This run uses the IHP SG13G2 PDK with a modified .lib file. The gates' delay, capacitance and power values were changed, so the results differ from those of the original IHP SG13G2. The other PDK files (.lef, .gds, wire RC) are unchanged.

===== src/rtl/lut_cfg_loader_pkg.sv =====
// Shared types and sizing helpers for the LUT configuration loader.
package lut_cfg_loader_pkg;

  // Loader control states.
  typedef enum logic [1:0] {
    ST_IDLE   = 2'd0,
    ST_SHIFT  = 2'd1,
    ST_COMMIT = 2'd2,
    ST_WRITE  = 2'd3
  } state_e;

  // Frame length: split bit plus two half-LUT memories of 2**inputs bits.
  function automatic int frame_bits(input int inputs);
    return 2 * (1 << inputs) + 1;
  endfunction

  // Counter width able to hold 0..fb inclusive.
  function automatic int cnt_w(input int fb);
    return $clog2(fb + 1);
  endfunction

endpackage


===== src/rtl/lut_cfg_shifter.sv =====
// Serial-in/parallel-out frame register with bit counter and length check.
// frame_ok/frame_err describe the transfer happening this cycle (shift_en).
module lut_cfg_shifter
  import lut_cfg_loader_pkg::*;
#(
  parameter int FRAME_BITS = 33,
  parameter int CNT_W      = cnt_w(FRAME_BITS)
) (
  input  logic                  clk,
  input  logic                  rst_n,
  input  logic                  shift_en,
  input  logic                  bit_in,
  input  logic                  last_in,
  output logic [FRAME_BITS-1:0] data_o,
  output logic                  frame_ok,
  output logic                  frame_err
);

  logic [FRAME_BITS-1:0] data_q, data_d;
  logic [CNT_W-1:0]      cnt_q, cnt_d;
  logic [CNT_W-1:0]      cnt_inc;
  logic                  at_len;

  // Shift new bit in at the LSB; the counter returns to zero whenever a frame
  // ends (good or bad) so the next transfer is always counted as bit 1.
  always_comb begin
    data_d    = data_q;
    cnt_d     = cnt_q;
    cnt_inc   = cnt_q + 1'b1;
    at_len    = (cnt_inc == CNT_W'(FRAME_BITS));
    frame_ok  = shift_en && last_in && at_len;
    // last too early, or full length reached without last
    frame_err = shift_en && (last_in != at_len);
    if (shift_en) begin
      data_d = {data_q[FRAME_BITS-2:0], bit_in};
      cnt_d  = (last_in || at_len) ? '0 : cnt_inc;
    end
  end

  // Frame register and counter.
  always_ff @(posedge clk) begin
    if (!rst_n) begin
      data_q <= '0;
      cnt_q  <= '0;
    end else begin
      data_q <= data_d;
      cnt_q  <= cnt_d;
    end
  end

  assign data_o = data_q;

endmodule


===== src/rtl/lut_cfg_loader.sv =====
// Configuration driver for a fracturable dual-LUT slice. Collects a serial
// frame, then either pulses cen with the whole frame (block mode) or walks
// every memory bit out through the single-bit write port (bit mode).
module lut_cfg_loader
  import lut_cfg_loader_pkg::*;
#(
  parameter  int INPUTS     = 4,
  localparam int MEM_SIZE   = 1 << INPUTS,
  localparam int FRAME_BITS = frame_bits(INPUTS)
) (
  input  logic                  cclk,
  input  logic                  crst_n,
  input  logic                  mode_bitwise,
  input  logic                  s_valid,
  output logic                  s_ready,
  input  logic                  s_data,
  input  logic                  s_last,
  output logic                  cen,
  output logic [FRAME_BITS-1:0] config_out,
  output logic [INPUTS-1:0]     wr_addr,
  output logic                  data_in,
  output logic                  write_en,
  output logic                  write_lut_select,
  output logic                  done,
  output logic                  err
);

  localparam int IDX_W = INPUTS + 1;

  state_e             state_q, state_d;
  logic               mode_q, mode_d;
  logic [IDX_W-1:0]   idx_q, idx_d;
  logic               s_ready_q, s_ready_d;
  logic               done_q, done_d;
  logic               err_q, err_d;

  logic               xfer;
  logic               frame_ok, frame_err;
  logic [2*MEM_SIZE-1:0] mem_bits;
  logic [IDX_W-1:0]   rd_idx;

  assign xfer = s_valid && s_ready_q;

  lut_cfg_shifter #(
    .FRAME_BITS (FRAME_BITS)
  ) u_shifter (
    .clk       (cclk),
    .rst_n     (crst_n),
    .shift_en  (xfer),
    .bit_in    (s_data),
    .last_in   (s_last),
    .data_o    (config_out),
    .frame_ok  (frame_ok),
    .frame_err (frame_err)
  );

  // Next-state logic: frame intake, commit/write sequencing, sticky error.
  always_comb begin
    state_d = state_q;
    mode_d  = mode_q;
    idx_d   = idx_q;
    done_d  = 1'b0;
    err_d   = err_q;
    case (state_q)
      ST_IDLE: begin
        if (xfer) begin
          mode_d  = mode_bitwise;
          state_d = ST_SHIFT;
          if (frame_err) begin
            err_d   = 1'b1;
            state_d = ST_IDLE;
          end
        end
      end
      ST_SHIFT: begin
        if (xfer) begin
          if (frame_ok) begin
            // bit mode skips the commit cycle and starts writing at index 0
            state_d = mode_q ? ST_WRITE : ST_COMMIT;
            idx_d   = '0;
          end else if (frame_err) begin
            err_d   = 1'b1;
            state_d = ST_IDLE;
          end
        end
      end
      ST_COMMIT: begin
        state_d = ST_IDLE;
        done_d  = 1'b1;
      end
      ST_WRITE: begin
        idx_d = idx_q + 1'b1;
        if (idx_q == '1) begin
          state_d = ST_IDLE;
          done_d  = 1'b1;
          idx_d   = '0;
        end
      end
      default: state_d = ST_IDLE;
    endcase
    // ready is a flop so it reads 0 straight out of reset
    s_ready_d = (state_d == ST_IDLE) || (state_d == ST_SHIFT);
  end

  // Control registers.
  always_ff @(posedge cclk) begin
    if (!crst_n) begin
      state_q   <= ST_IDLE;
      mode_q    <= 1'b0;
      idx_q     <= '0;
      s_ready_q <= 1'b0;
      done_q    <= 1'b0;
      err_q     <= 1'b0;
    end else begin
      state_q   <= state_d;
      mode_q    <= mode_d;
      idx_q     <= idx_d;
      s_ready_q <= s_ready_d;
      done_q    <= done_d;
      err_q     <= err_d;
    end
  end

  // Output decode from registered state. Index MSB clear selects the upper
  // LUT (frame bits [2M-1:M]); flipping it maps the index onto the frame.
  always_comb begin
    mem_bits         = config_out[2*MEM_SIZE-1:0];
    rd_idx           = {~idx_q[INPUTS], idx_q[INPUTS-1:0]};
    cen              = (state_q == ST_COMMIT);
    write_en         = (state_q == ST_WRITE);
    wr_addr          = '0;
    data_in          = 1'b0;
    write_lut_select = 1'b0;
    if (write_en) begin
      wr_addr          = idx_q[INPUTS-1:0];
      data_in          = mem_bits[rd_idx];
      write_lut_select = ~idx_q[INPUTS];
    end
  end

  assign s_ready = s_ready_q;
  assign done    = done_q;
  assign err     = err_q;

endmodule

===== config.mk =====
export PLATFORM = ihp-sg13g2
export DESIGN_NAME = lut_cfg_loader
export DESIGN_NICKNAME = d
export VERILOG_FILES = /design/src/rtl/lut_cfg_loader_pkg.sv /design/src/rtl/lut_cfg_shifter.sv /design/src/rtl/lut_cfg_loader.sv
export SDC_FILE = /design/constraint.sdc
export NUM_CORES = 1
export LEC_CHECK = 0
export BUFFER_PORTS_ARGS = -buffer_cell sg13g2_buf_2
export CAP_MARGIN = 0
export CORE_MARGIN = 25
export CORE_UTILIZATION = 55
export DETAILED_ROUTE_END_ITERATION = 8
export LIB_FILES = /design/modified/sg13g2_stdcell_typ_1p20V_25C.lib
export PLACE_DENSITY = 0.91
export SYNTH_ARGS = -nofsm -noshare
export SYNTH_HDL_FRONTEND = slang
export SYNTH_SLANG_ARGS = --single-unit

===== constraint.sdc =====
create_clock -name cclk -period 1 [get_ports cclk]
set_input_delay 0.05 -clock cclk [delete_from_list [all_inputs] [get_ports cclk]]
set_output_delay 0.05 -clock cclk [all_outputs]
set_load 0.03 [all_outputs]

===== ihp-sg13g2_excerpts/config.mk =====
# From ihp-sg13g2/config.mk (excerpt)
# The design's config.mk overrides what is set with ?=.
export DONT_USE_CELLS += \
sg13g2_lgcp_1 \
sg13g2_sighold \
sg13g2_slgcp_1 \
sg13g2_dfrbp_2
export MIN_ROUTING_LAYER    ?= Metal2
export MAX_ROUTING_LAYER    ?= Metal5

===== ihp-sg13g2_excerpts/tech.lef =====
# From ihp-sg13g2/lef/sg13g2_tech.lef (excerpt)
LAYER Metal2
  TYPE ROUTING ;
  DIRECTION VERTICAL ;
  PITCH 0.48 ;
  WIDTH 0.20 ;
END Metal2
LAYER Metal3
  TYPE ROUTING ;
  DIRECTION HORIZONTAL ;
  PITCH 0.42 ;
  WIDTH 0.20 ;
END Metal3
LAYER Metal4
  TYPE ROUTING ;
  DIRECTION VERTICAL ;
  PITCH 0.48 ;
  WIDTH 0.20 ;
END Metal4
LAYER Metal5
  TYPE ROUTING ;
  DIRECTION HORIZONTAL ;
  PITCH 0.42 ;
  WIDTH 0.20 ;
END Metal5
# From ihp-sg13g2/lef/sg13g2_stdcell.lef (excerpt)
SITE CoreSite
  CLASS CORE ;
  SIZE 0.48 BY 3.78 ;
END CoreSite

===== ihp-sg13g2_excerpts/setRC.tcl =====
# From ihp-sg13g2/setRC.tcl (excerpt)
# Resistance in kohm and capacitance in pF, per um of wire. Final timing uses extracted values instead.
set_layer_rc -layer Metal2 -resistance 2.53519E-03 -capacitance 1.69121E-04
set_layer_rc -layer Metal3 -resistance 1.54329E-03 -capacitance 1.82832E-04
set_layer_rc -layer Metal4 -resistance 6.31424E-04 -capacitance 1.66454E-04
set_layer_rc -layer Metal5 -resistance 6.84051E-04 -capacitance 8.57431E-05
set_wire_rc -signal -resistance 2.07259E-03 -capacitance 1.73072E-04
set_wire_rc -clock -resistance 2.48603E-03 -capacitance 1.44812E-04

===== ihp-sg13g2_excerpts/modified/cells.lib =====
/* modified .lib: these are not the original PDK's values */
/* An excerpt, not the whole library; the values are the modified ones that the flow read. Cells:
   for some kinds of gate, the type with the most total area after synthesis of the first run. It
   also covers part of the worst setup path after synthesis of the first run. Some of that path's
   arcs have their delay table, with only the index points near the path's slews and loads. The
   other tables are samples, cut to their first index points. Other cells, attributes and tables are
   omitted. */
/* /design/modified/sg13g2_stdcell_typ_1p20V_25C.lib (modified) */
library (sg13g2_stdcell_typ_1p20V_25C) {
  delay_model : table_lookup;
  capacitive_load_unit (1,pf);
  leakage_power_unit : "1pW";
  time_unit : "1ns";
  voltage_unit : "1V";
  nom_voltage : 1.2;
  power_lut_template (POWER_7x7ds1) {
    variable_1 : input_transition_time;
    variable_2 : total_output_net_capacitance;
  }
  lu_table_template (TIMING_DELAY_7x7ds1) {
    variable_1 : input_net_transition;
    variable_2 : total_output_net_capacitance;
  }
  power_lut_template (passive_POWER_7x1ds1) {
    variable_1 : input_transition_time;
  }
  cell (sg13g2_a21oi_1) {
    area : 9.072;
    cell_leakage_power : 74.41;
    pin (Y) {
      direction : "output";
      function : "!((A1*A2)+B1)";
      timing () {
        related_pin : "A1";
        timing_sense : negative_unate;
        timing_type : combinational;
        cell_rise (TIMING_DELAY_7x7ds1) {
          index_1 ("0.0186, 0.0966");
          index_2 ("0.001, 0.0234");
          values ( \
            "0.032368, 0.123305", \
            "0.050127, 0.145702" \
          );
        }
      }
      internal_power () {
        related_pin : "B1";
        rise_power (POWER_7x7ds1) {
          index_1 ("0.0186, 0.0966");
          index_2 ("0.001, 0.0234, 0.039");
          values ( \
            "0.00134492, 0.00161325, 0.0015885", \
            "0.00130927, 0.00146401, 0.00149281" \
          );
        }
      }
    }
    pin (A1) {
      direction : "input";
      capacitance : 0.00301392;
      rise_capacitance : 0.00298592;
      fall_capacitance : 0.00304192;
    }
    pin (A2) {
      direction : "input";
      capacitance : 0.00304949;
      rise_capacitance : 0.00309582;
      fall_capacitance : 0.00300316;
    }
    pin (B1) {
      direction : "input";
      capacitance : 0.00287829;
      rise_capacitance : 0.0029488;
      fall_capacitance : 0.00280779;
    }
  }
  cell (sg13g2_and2_1) {
    area : 9.072;
    cell_leakage_power : 152.747;
    pin (X) {
      direction : "output";
      function : "(A*B)";
    }
    pin (A) {
      direction : "input";
      capacitance : 0.00244086;
      rise_capacitance : 0.0024426;
      fall_capacitance : 0.00243911;
    }
    pin (B) {
      direction : "input";
      capacitance : 0.00243468;
      rise_capacitance : 0.00248592;
      fall_capacitance : 0.00238343;
    }
  }
  cell (sg13g2_and2_2) {
    area : 10.8864;
    pin (X) {
      direction : "output";
      function : "(A*B)";
      timing () {
        related_pin : "B";
        timing_sense : positive_unate;
        timing_type : combinational;
        cell_rise (TIMING_DELAY_7x7ds1) {
          index_1 ("0.0186, 0.0966, 0.174");
          index_2 ("0.001, 0.0468");
          values ( \
            "0.0656501, 0.124806", \
            "0.0911894, 0.150881", \
            "0.109902, 0.170928" \
          );
        }
      }
    }
    pin (A) {
      direction : "input";
      capacitance : 0.00243709;
      rise_capacitance : 0.00244093;
      fall_capacitance : 0.00243324;
    }
    pin (B) {
      direction : "input";
      capacitance : 0.00245109;
      rise_capacitance : 0.00250695;
      fall_capacitance : 0.00239523;
    }
  }
  cell (sg13g2_buf_1) {
    area : 7.2576;
    cell_leakage_power : 75.0156;
    pin (X) {
      direction : "output";
      function : "A";
    }
    pin (A) {
      direction : "input";
      capacitance : 0.00278397;
      rise_capacitance : 0.00282006;
      fall_capacitance : 0.00274788;
    }
  }
  cell (sg13g2_buf_2) {
    area : 9.072;
    pin (X) {
      direction : "output";
      function : "A";
      timing () {
        related_pin : "A";
        timing_sense : positive_unate;
        timing_type : combinational;
        cell_rise (TIMING_DELAY_7x7ds1) {
          index_1 ("0.0186, 0.0966");
          index_2 ("0.001, 0.0468");
          values ( \
            "0.0499008, 0.11232", \
            "0.0832225, 0.146603" \
          );
        }
      }
    }
    pin (A) {
      direction : "input";
      capacitance : 0.00322169;
      rise_capacitance : 0.00327549;
      fall_capacitance : 0.00316789;
    }
  }
  cell (sg13g2_dfrbpq_1) {
    area : 48.9888;
    cell_leakage_power : 449.254;
    pin (Q) {
      direction : "output";
      function : "IQ";
      timing () {
        related_pin : "CLK";
        timing_sense : non_unate;
        timing_type : rising_edge;
        cell_rise (TIMING_DELAY_7x7ds1) {
          index_1 ("0.0186, 0.0966");
          index_2 ("0.0234, 0.039");
          values ( \
            "0.135149, 0.161572", \
            "0.158418, 0.184912" \
          );
        }
      }
    }
    pin (CLK) {
      direction : "input";
      capacitance : 0.00232653;
      rise_capacitance : 0.00249425;
      fall_capacitance : 0.00213085;
      internal_power () {
        rise_power (passive_POWER_7x1ds1) {
          index_1 ("0.0186, 0.0966, 0.174");
          values ( \
            "0.00706995, 0.00682272, 0.00683962" \
          );
        }
      }
    }
    pin (D) {
      direction : "input";
      capacitance : 0.00119248;
      rise_capacitance : 0.00118401;
      fall_capacitance : 0.00120096;
    }
    pin (RESET_B) {
      direction : "input";
      capacitance : 0.00427279;
      rise_capacitance : 0.00428114;
      fall_capacitance : 0.00426584;
    }
    ff (IQ,IQN) {
      clear : "RESET_B'";
      clocked_on : "CLK";
      next_state : "D";
    }
  }
  cell (sg13g2_inv_1) {
    area : 5.4432;
    cell_leakage_power : 46.6224;
    pin (Y) {
      direction : "output";
      function : "!(A)";
      timing () {
        related_pin : "A";
        timing_sense : negative_unate;
        timing_type : combinational;
        cell_rise (TIMING_DELAY_7x7ds1) {
          index_1 ("0.0186, 0.0966, 0.174");
          index_2 ("0.001, 0.0234");
          values ( \
            "0.0143953, 0.0594278", \
            "0.0278834, 0.0891653", \
            "0.0346215, 0.112721" \
          );
        }
      }
    }
    pin (A) {
      direction : "input";
      capacitance : 0.00326889;
      rise_capacitance : 0.00332789;
      fall_capacitance : 0.00320991;
    }
  }
  cell (sg13g2_mux2_1) {
    area : 18.144;
    cell_leakage_power : 199.535;
    pin (X) {
      direction : "output";
      function : "(!S*A0)+(S*A1)";
      timing () {
        related_pin : "A0";
        timing_sense : positive_unate;
        timing_type : combinational;
        cell_rise (TIMING_DELAY_7x7ds1) {
          index_1 ("0.0186, 0.0966");
          index_2 ("0.001, 0.0234, 0.039");
          values ( \
            "0.0443246, 0.0839456, 0.10885", \
            "0.0642493, 0.104057, 0.129016" \
          );
        }
      }
    }
    pin (A0) {
      direction : "input";
      capacitance : 0.00336447;
      rise_capacitance : 0.00341584;
      fall_capacitance : 0.00331308;
    }
    pin (A1) {
      direction : "input";
      capacitance : 0.00349038;
      rise_capacitance : 0.00354155;
      fall_capacitance : 0.00343921;
    }
    pin (S) {
      direction : "input";
      capacitance : 0.00611088;
      rise_capacitance : 0.00616687;
      fall_capacitance : 0.00605488;
    }
  }
  cell (sg13g2_nand2_1) {
    area : 7.2576;
    cell_leakage_power : 95.0574;
    pin (Y) {
      direction : "output";
      function : "!(A*B)";
      timing () {
        related_pin : "B";
        timing_sense : negative_unate;
        timing_type : combinational;
        cell_fall (TIMING_DELAY_7x7ds1) {
          index_1 ("0.0186, 0.0966");
          index_2 ("0.001, 0.0234, 0.039");
          values ( \
            "0.0213871, 0.0781867, 0.117034", \
            "0.0364136, 0.100687, 0.140012" \
          );
        }
      }
      internal_power () {
        related_pin : "B";
        rise_power (POWER_7x7ds1) {
          index_1 ("0.0186, 0.0966");
          index_2 ("0.001, 0.0234, 0.039");
          values ( \
            "0.00197569, 0.00212513, 0.00210013", \
            "0.00182118, 0.00198725, 0.00199251" \
          );
        }
      }
    }
    pin (A) {
      direction : "input";
      capacitance : 0.00256848;
      rise_capacitance : 0.0026056;
      fall_capacitance : 0.00253136;
    }
    pin (B) {
      direction : "input";
      capacitance : 0.00265053;
      rise_capacitance : 0.00275547;
      fall_capacitance : 0.00254558;
    }
  }
  cell (sg13g2_nor2_1) {
    area : 7.2576;
    cell_leakage_power : 72.9727;
    pin (Y) {
      direction : "output";
      function : "!(A+B)";
      timing () {
        related_pin : "A";
        timing_sense : negative_unate;
        timing_type : combinational;
        cell_rise (TIMING_DELAY_7x7ds1) {
          index_1 ("0.0186, 0.0966");
          index_2 ("0.001, 0.0234, 0.039");
          values ( \
            "0.0226519, 0.0933752, 0.141856", \
            "0.0354297, 0.110182, 0.158825" \
          );
        }
      }
    }
    pin (A) {
      direction : "input";
      capacitance : 0.00337515;
      rise_capacitance : 0.00334352;
      fall_capacitance : 0.00340679;
    }
    pin (B) {
      direction : "input";
      capacitance : 0.00324016;
      rise_capacitance : 0.00332197;
      fall_capacitance : 0.00315833;
    }
  }
  cell (sg13g2_o21ai_1) {
    area : 9.072;
    cell_leakage_power : 83.5824;
    pin (Y) {
      direction : "output";
      function : "!((A1+A2)*B1)";
      timing () {
        related_pin : "A1";
        timing_sense : negative_unate;
        timing_type : combinational;
        cell_rise (TIMING_DELAY_7x7ds1) {
          index_1 ("0.0186, 0.0966, 0.174");
          index_2 ("0.001, 0.0234");
          values ( \
            "0.0507995, 0.169957", \
            "0.0724647, 0.194584", \
            "0.0865518, 0.215661" \
          );
        }
      }
    }
    pin (A1) {
      direction : "input";
      capacitance : 0.00289953;
      rise_capacitance : 0.00297919;
      fall_capacitance : 0.00281987;
    }
    pin (A2) {
      direction : "input";
      capacitance : 0.00287292;
      rise_capacitance : 0.00303368;
      fall_capacitance : 0.00271215;
    }
    pin (B1) {
      direction : "input";
      capacitance : 0.00276028;
      rise_capacitance : 0.00283767;
      fall_capacitance : 0.00268289;
    }
  }
  cell (sg13g2_or2_1) {
    area : 9.072;
    cell_leakage_power : 63.1923;
    pin (X) {
      direction : "output";
      function : "(A+B)";
      timing () {
        related_pin : "A";
        timing_sense : positive_unate;
        timing_type : combinational;
        cell_rise (TIMING_DELAY_7x7ds1) {
          index_1 ("0.0186, 0.0966, 0.174");
          index_2 ("0.001, 0.0234");
          values ( \
            "0.035511, 0.0770748", \
            "0.0589242, 0.100818", \
            "0.0740231, 0.116464" \
          );
        }
      }
    }
    pin (A) {
      direction : "input";
      capacitance : 0.00261688;
      rise_capacitance : 0.00260686;
      fall_capacitance : 0.00262688;
    }
    pin (B) {
      direction : "input";
      capacitance : 0.00243495;
      rise_capacitance : 0.0024899;
      fall_capacitance : 0.00237999;
    }
  }
  cell (sg13g2_tiehi) {
    area : 7.2576;
    cell_leakage_power : 38.3236;
    pin (L_HI) {
      direction : "output";
      function : "1";
    }
  }
  cell (sg13g2_xnor2_1) {
    area : 14.5152;
    cell_leakage_power : 103.227;
    pin (Y) {
      direction : "output";
      function : "!(A^B)";
      timing () {
        related_pin : "A";
        timing_sense : non_unate;
        timing_type : combinational;
        cell_rise (TIMING_DELAY_7x7ds1) {
          index_1 ("0.0186, 0.0966, 0.174");
          index_2 ("0.001, 0.0234");
          values ( \
            "0.0331816, 0.113713", \
            "0.0499821, 0.133336", \
            "0.0604188, 0.150284" \
          );
        }
      }
    }
    pin (A) {
      direction : "input";
      capacitance : 0.00657749;
      rise_capacitance : 0.00661633;
      fall_capacitance : 0.00653866;
    }
    pin (B) {
      direction : "input";
      capacitance : 0.00595332;
      rise_capacitance : 0.00597824;
      fall_capacitance : 0.0059284;
    }
  }
}

# results with the modified .lib
Cells and area after synthesis of the first run, for the excerpt's cell types

Cells by type:

| cell type        | number | area (sq um) |
|---|---|---|
| dfrbpq_1         | 50     | 2449.4 |
| nand2_1          | 71     | 515.3 |
| a21oi_1          | 43     | 390.1 |
| mux2_1           | 16     | 290.3 |
| nor2_1           | 28     | 203.2 |
| o21ai_1          | 17     | 154.2 |
| buf_1            | 9      | 65.3 |
| and2_1           | 7      | 63.5 |
| inv_1            | 9      | 49.0 |
| xnor2_1          | 3      | 43.5 |
| buf_2            | 4      | 36.3 |
| and2_2           | 1      | 10.9 |
| or2_1            | 1      | 9.1 |
| tiehi            | 1      | 7.3 |
| other types (15) | 38     | 419.1 |
| total            | 298    | 4706.5 |

Worst setup path after synthesis of the first run, arc by arc

Ideal clock, no wire load.

Path kind: reg-to-reg
Launch clock arrival: 0.0000 ns

Arcs:

| cell type | timing arc | edges      | slew at the input (ns) | fanout | load (pF) | arc delay (ns) | arrival at the output (ns) |
|---|---|---|---|---|---|---|---|
| dfrbpq_1  | CLK->Q     | rise->rise | 0.0000                 | 3      | 0.0353    | 0.1497         | 0.1497 |
| and2_2    | B->X       | rise->rise | 0.0919                 | 4      | 0.0147    | 0.1074         | 0.2571 |
| buf_2     | A->X       | rise->rise | 0.0373                 | 10     | 0.0315    | 0.0996         | 0.3567 |
| buf_2     | A->X       | rise->rise | 0.0664                 | 10     | 0.0276    | 0.1069         | 0.4636 |
| nand2_1   | B->Y       | rise->fall | 0.0603                 | 1      | 0.0030    | 0.0350         | 0.4986 |
| a21oi_1   | A1->Y      | fall->rise | 0.0276                 | 1      | 0.0012    | 0.0352         | 0.5337 |

Arrival: 0.5337 ns
Data required time: 0.9266 ns
Setup slack: 0.3929 ns

# results with the modified .lib
==> flow_metrics.env, run 1 <==
export IMPL_seq_area_frac_synth=0.5204
export IMPL_syn_inst=298
export IMPL_leakagePower_nw=131.4
export IMPL_maxCapViolations=0
export IMPL_path_max_fanout=8
export IMPL_syn_to_final_growth_pct=23.63
export IMPL_dr_max_layer_used="Metal4"
export IMPL_wl_mm=9.234
export IMPL_ys_ff_latch=50
export IMPL_taps=0
export IMPL_root_buffer="buf_4"
export IMPL_dp_slack_ps=233.6
export IMPL_wl_metal2_mm=4.894
export IMPL_die_w_um=142.5
export IMPL_status="completed"
export IMPL_dieHeight_um=142.5
export IMPL_wl_metal4_um=280
export IMPL_finalInstanceArea_um2=5819
export IMPL_dr_pass1_iters=4
export IMPL_fmax_ghz=1.108
export IMPL_finalSetupViolations=0
export IMPL_layout_min_cycle_time_ps=902.6
export IMPL_post_cts_repair_setup_buffers=0
export IMPL_dpl_hpwl_mm=7.175
export IMPL_path_clk_slew_ps=40
export IMPL_grt_pass1_wl_mm=14.93
export IMPL_swShare=0.2024
export IMPL_start_kind="flip-flop"
export IMPL_remaining_drc_errors=0
export IMPL_critPathKind="reg -> out"
export IMPL_power_frac_comb=0.050
export IMPL_track_usage=0.06506
export IMPL_rsz0062_at_grt="false"
export IMPL_layout_commonest_cell="nand2_1"
export IMPL_slew_viol_final=0
export IMPL_row_count=24
export IMPL_grt_max_degree=9
export IMPL_power_internal_mw=2.020
export IMPL_synth_cell_type_count=29
export IMPL_cp_required_ps=950
export IMPL_dr_wl_metal3_mm=4.059
export IMPL_grt_overflow_total=0
export IMPL_vias=2408
export IMPL_cts_tree="done"
export IMPL_fin_ws_ps=97.40
export IMPL_drtIter0Drc=173
export IMPL_cts_buffers=9
export IMPL_setup_tns_ps=0
export IMPL_fp_coreArea_um2=8317
export IMPL_syn_area_um2=4707
export IMPL_antenna_found_initial=0
export IMPL_hp_class="in -> reg"
export IMPL_max_slew_margin_rel=0.9417
export IMPL_p_sw_uw=512.9
export IMPL_cp_end_kind="output pin"
export IMPL_wl_per_cell_um=21.88
export IMPL_antennaDiodeCount=0
export IMPL_power_density_nw_per_um2=435.4
export IMPL_clock_path_buffers=2
export IMPL_fin_skew_ps=3.289
export IMPL_fin_nets=424
export IMPL_drv_fanout=0
export IMPL_place_area_um2=5565
export IMPL_hold_viol=0
export IMPL_nFillCells=404
export IMPL_clkPwrFrac=0.261
export IMPL_final_cell_mix="nand2_1 (71), buf_2 (51), tiehi (50), dfrbpq_1 (49), a21oi_1 (43)"
export IMPL_start_util=0.5659
export IMPL_ys_flop_type="dfrbpq_1"
export IMPL_clock_sinks=50
export IMPL_dieArea_um2=20310
export IMPL_syn_avg_cell_area_um2=15.79
export IMPL_io_pins=50
export IMPL_drtAntennaViolNets=0
export IMPL_h_tree_depth=3
export IMPL_clock_latency_ps=210
export IMPL_gp_congestion=0.5045
export IMPL_ir_drop_v=0.005204
export IMPL_grt_pass1_vias=2469
export IMPL_yosysWarnings=1
export IMPL_io_buffers=49
export IMPL_final_period_utilization=0.9026
export IMPL_crit_arrival_ps=850
export IMPL_drive_gt1_frac=0.1611
export IMPL_holdWs_ps=28.03
export IMPL_p_seq_frac=0.690
export IMPL_via_per_inst=5.706
export IMPL_tightest_slew_ps=146.1
==> layout make-up <==
| type | instances | area [um2] | area share |
|---|---|---|---|
| sequential | 50 | 2451 | 0.4213 |
| multi-input combinational | 224 | 2085 | 0.3583 |
| timing repair buffer | 74 | 696.7 | 0.1197 |
| tie | 50 | 362.9 | 0.06236 |
| clock buffer | 15 | 174.2 | 0.02993 |
| inverter | 9 | 48.99 | 0.008419 |
==> path summary, 6_finish.rpt <==
kind,to,slack [ps],start,cells after the start
setup / recovery,data_in,100,idx_q[2],7
hold / removal,u_shifter.cnt_q[1],30,s_last,4
setup reg to reg,u_shifter.data_o[9],290,s_ready,5
hold reg to reg,err,170,err,2
==> kinds of logic after synthesis <==
kind of cell,share of synthesized area
multiplexers,0.06168
buffers and inverters,0.03508
other,0.001542
AND/OR/NAND/NOR,0.2448
AO/OA/AOI/OAI,0.1241
XOR/XNOR,0.01234
flip-flops,0.5204
==> critical path: stages, from the launching register on <==
cell and delay [ps]:
dfrbpq_2 150, buf_8 90, mux2_1 90, o21ai_1 70, nor4_1 30, nor4_1 80
nor2_1 20, buf_2 100
==> routing by layer <==
metal | up-vias | GRT usage
Metal1 | 1246 | -
Metal2 | 1101 | 0.1732
Metal3 | 61 | 0.09639
Metal4 | 0 | 0
Metal5 | - | 0
==> power groups by stage <==
stage	clock network (mW)	logic, mW	registers (mW)
after floorplan	0	0.0703	1.77
after global placement	0	0.112	1.77
after detailed placement	0	0.115	1.77
after CTS	0.681	0.121	1.75
after global routing	0.756	0.144	1.75
final	0.661	0.126	1.75
==> registers in the layout, indices dropped and copies added, names as in the netlist <==
signal,flops
u_shifter.data_o,33
u_shifter.cnt_q,6
idx_q,5
state_q,2
done,1
err,1
mode_q,1
s_ready,1
==> synthesized netlist by cell type, types with 2 or more instances <==
master | number | area share
nand3_1 | 5 | 0.0096
and2_1 | 7 | 0.013
and4_1 | 2 | 0.0062
mux2_1 | 16 | 0.062
and3_1 | 2 | 0.0054
nand4_1 | 3 | 0.0069
buf_2 | 4 | 0.0077
nor4_1 | 7 | 0.016
dfrbpq_1 | 50 | 0.52
a21oi_1 | 43 | 0.083
xnor2_1 | 3 | 0.0093
nor3_1 | 7 | 0.013
buf_1 | 9 | 0.014
nor2_1 | 28 | 0.043
nand2b_1 | 2 | 0.0039
nor2b_1 | 3 | 0.0058
nand2_1 | 71 | 0.11
inv_1 | 9 | 0.010
o21ai_1 | 17 | 0.033
==> stage by stage <==
| stage | std cells | total power [mW] | util |
|---|---|---|---|
| final | 422 | 2.534 | 0.6996 |
| after global routing | 422 | 2.646 | 0.6996 |
| after CTS | 422 | 2.548 | 0.6959 |
| after detailed placement | 404 | 1.883 | 0.6691 |
| after global placement | 404 | 1.879 | 0.6691 |
| after floorplan | 347 | 1.842 | - |
==> timing repair <==
item / CTS / global route
resized for setup: 0 / 5
endpoints found under the setup margin: 0 / 1
hold endpoints to repair: 5 / 0
hold buffers: 3 / 0
No activity file was read; power rests on OpenSTA's default activity.
==> inputs of run 2 (changes only) <==
--- a/config.mk
+++ b/config.mk
@@ -8,10 +8,10 @@
 export BUFFER_PORTS_ARGS = -buffer_cell sg13g2_buf_2
 export CAP_MARGIN = 0
 export CORE_MARGIN = 25
-export CORE_UTILIZATION = 55
+export CORE_UTILIZATION = 51
 export DETAILED_ROUTE_END_ITERATION = 8
 export LIB_FILES = /design/modified/sg13g2_stdcell_typ_1p20V_25C.lib
-export PLACE_DENSITY = 0.91
+export PLACE_DENSITY = 0.89
 export SYNTH_ARGS = -nofsm -noshare
 export SYNTH_HDL_FRONTEND = slang
 export SYNTH_SLANG_ARGS = --single-unit
==> constraint.sdc (replaced) <==
create_clock -name cclk -period 0.8 [get_ports cclk]
set_input_delay 0.04 -clock cclk [delete_from_list [all_inputs] [get_ports cclk]]
set_output_delay 0.04 -clock cclk [all_outputs]
set_load 0.03 [all_outputs]
# results with the modified .lib
==> run 2 against run 1 <==
The flow now finishes with violations (negative setup slack). Worst setup slack worse by 150 ps. Cell area is 1.1% higher. Register-to-register slack worse by 200 ps. Clock power is 28% higher. First-iteration DRC count is 2.3% higher. Clock-buffer cell count stayed put. Via count is 1.2% higher. Highest routed layer unchanged.
==> flow_metrics.env, run 2 (synthesis gave the netlist of run 1 again) <==
export IMPL_status="complete, but fails checks"
export IMPL_violations="negative setup slack"
export IMPL_r2r_slack_ps=90
export IMPL_whs_path_depth=4
export IMPL_io_buffers=49
export IMPL_start_util=0.5214
export IMPL_fp_coreArea_um2=9027
export IMPL_final_cell_mix="nand2_1 (70), tiehi (50), buf_2 (50), dfrbpq_1 (48), a21oi_1 (43)"
export IMPL_h_tree_depth=3
export IMPL_drtAntennaViolNets=0
export IMPL_r2r_cells=7
export IMPL_setup_tns_ps=-54.08
export IMPL_fin_nets=429
export IMPL_clock_latency_ps=210
export IMPL_critical_path_reg2reg_endpoint="state_q[0]"
export IMPL_via_per_inst=5.705
export IMPL_critPathKind="reg -> out"
export IMPL_grt_pass1_vias=2384
export IMPL_hold_end="u_shifter.cnt_q[1]"
export IMPL_rsz0062_at_grt="true"
export IMPL_dieArea_um2=21340
export IMPL_final_period_utilization=1.068
export IMPL_dr_pass1_iters=4
export IMPL_vias=2436
export IMPL_cp_end_kind="output pin"
export IMPL_dpl_hpwl_mm=7.668
export IMPL_regToRegStartpoint="idx_q[2]"
export IMPL_hold_viol=0
export IMPL_root_buffer="buf_4"
export IMPL_power_density_nw_per_um2=543.2
export IMPL_ir_drop_v=0.003568
export IMPL_cp_required_ps=760
export IMPL_remaining_drc_errors=0
export IMPL_taps=0
export IMPL_tightest_slew_ps=148.6
export IMPL_dr_wl_metal3_mm=4.018
export IMPL_track_usage=0.06320
export IMPL_wl_mm=9.964
export IMPL_dr_max_layer_used="Metal4"
export IMPL_clock_sinks=50
export IMPL_dieHeight_um=146.1
export IMPL_fin_skew_ps=7.285
export IMPL_antennaDiodeCount=0
export IMPL_layout_min_cycle_time_ps=854.1
export IMPL_layout_commonest_cell="nand2_1"
export IMPL_start_kind="flip-flop"
export IMPL_gp_congestion=0.5094
export IMPL_finalSetupViolations=1
export IMPL_utilization=0.6517
export IMPL_grt_pass1_wl_mm=15.39
export IMPL_antenna_found_initial=0
export IMPL_path_clk_slew_ps=50
export IMPL_hp_class="in -> reg"
export IMPL_fmax_ghz=1.171
export IMPL_wl_metal4_um=506
export IMPL_grt_max_degree=9
export IMPL_largest_reg_flops=33
export IMPL_row_count=25
export IMPL_drv_fanout=0
export IMPL_crit_arrival_ps=810
export IMPL_dp_slack_ps=98.22
export IMPL_min_from="s_last"
export IMPL_path_max_fanout=8
export IMPL_leakagePower_nw=157.2
export IMPL_holdWs_ps=31.79
export IMPL_maxCapViolations=0
export IMPL_grt_overflow_total=0
export IMPL_slew_viol_final=0
export IMPL_max_slew_margin_rel=0.9407
export IMPL_die_w_um=146.1
export IMPL_fin_ws_ps=-54.08
export IMPL_wl_metal2_mm=5.439
export IMPL_cts_tree="done"
export IMPL_io_pins=50
export IMPL_drive_gt1_frac=0.1663
export IMPL_syn_to_final_growth_pct=24.98
export IMPL_wl_per_cell_um=23.33
export IMPL_clock_path_buffers=2
export IMPL_cts_buffers=9
export IMPL_drtIter0Drc=177
run 2: final cells by class:
type	instances	area (um2)
repair buffers	79	754.8
clock buffers	15	174.2
flip-flops and latches	50	2453
fillers	475	3144
multi-input cells	224	2088
inverters	9	48.99
tie cells	50	362.9
run 2: stage by stage:
step | power (mW) | cell area (um2) | instances
6_report | 3.195 | 5882 | 427
2_1_floorplan | 2.302 | 5062 | 347
3_3_place_gp | 2.354 | 5625 | 406
4_1_cts | 3.215 | 5873 | 426
3_5_place_dp | 2.361 | 5625 | 406
5_1_grt | 3.336 | 5882 | 427
run 2: where the power goes:
group / switching [mW] / internal [mW] / total (mW)
clock: 0.526 / 0.319 / 0.845
sequential: 0.0119 / 2.17 / 2.18
combinational: 0.129 / 0.0382 / 0.167
run 2: worst max path at each step:
stage / startpoint / to / slack (ps)
2_1_floorplan: s_ready / u_shifter.data_o[32] / 190
3_3_place_gp: idx_q[2] / data_in / 120
3_5_place_dp: idx_q[2] / data_in / 100
4_1_cts: idx_q[2] / data_in / -60
5_1_grt: idx_q[2] / data_in / -110
6_report: idx_q[2] / data_in / -50
run 2: critical path, cell delays in order (launching register included):
cell      delay, ps
dfrbpq_2        140
buf_8            80
mux2_1           90
o21ai_1          70
nor4_1           30
nor4_1           80
nor2_1           30
buf_4            80
run 2: what timing repair did:
item | 4_1_cts | 5_1_grt
setup buffers | 2 | 1
gates resized for setup | 3 | 1
hold endpoints to repair | 5 | 0
setup endpoints to repair | 2 | 4
hold buffers | 3 | 0
pin swaps | 0 | 2
run 2: metal layers:
| metal | global-route usage | vias to the layer above |
|---|---|---|
| Metal2 | 0.1726 | 1096 |
| Metal4 | 0.0006409 | 0 |
| Metal5 | 0 | - |
| Metal1 | - | 1252 |
| Metal3 | 0.08946 | 88 |
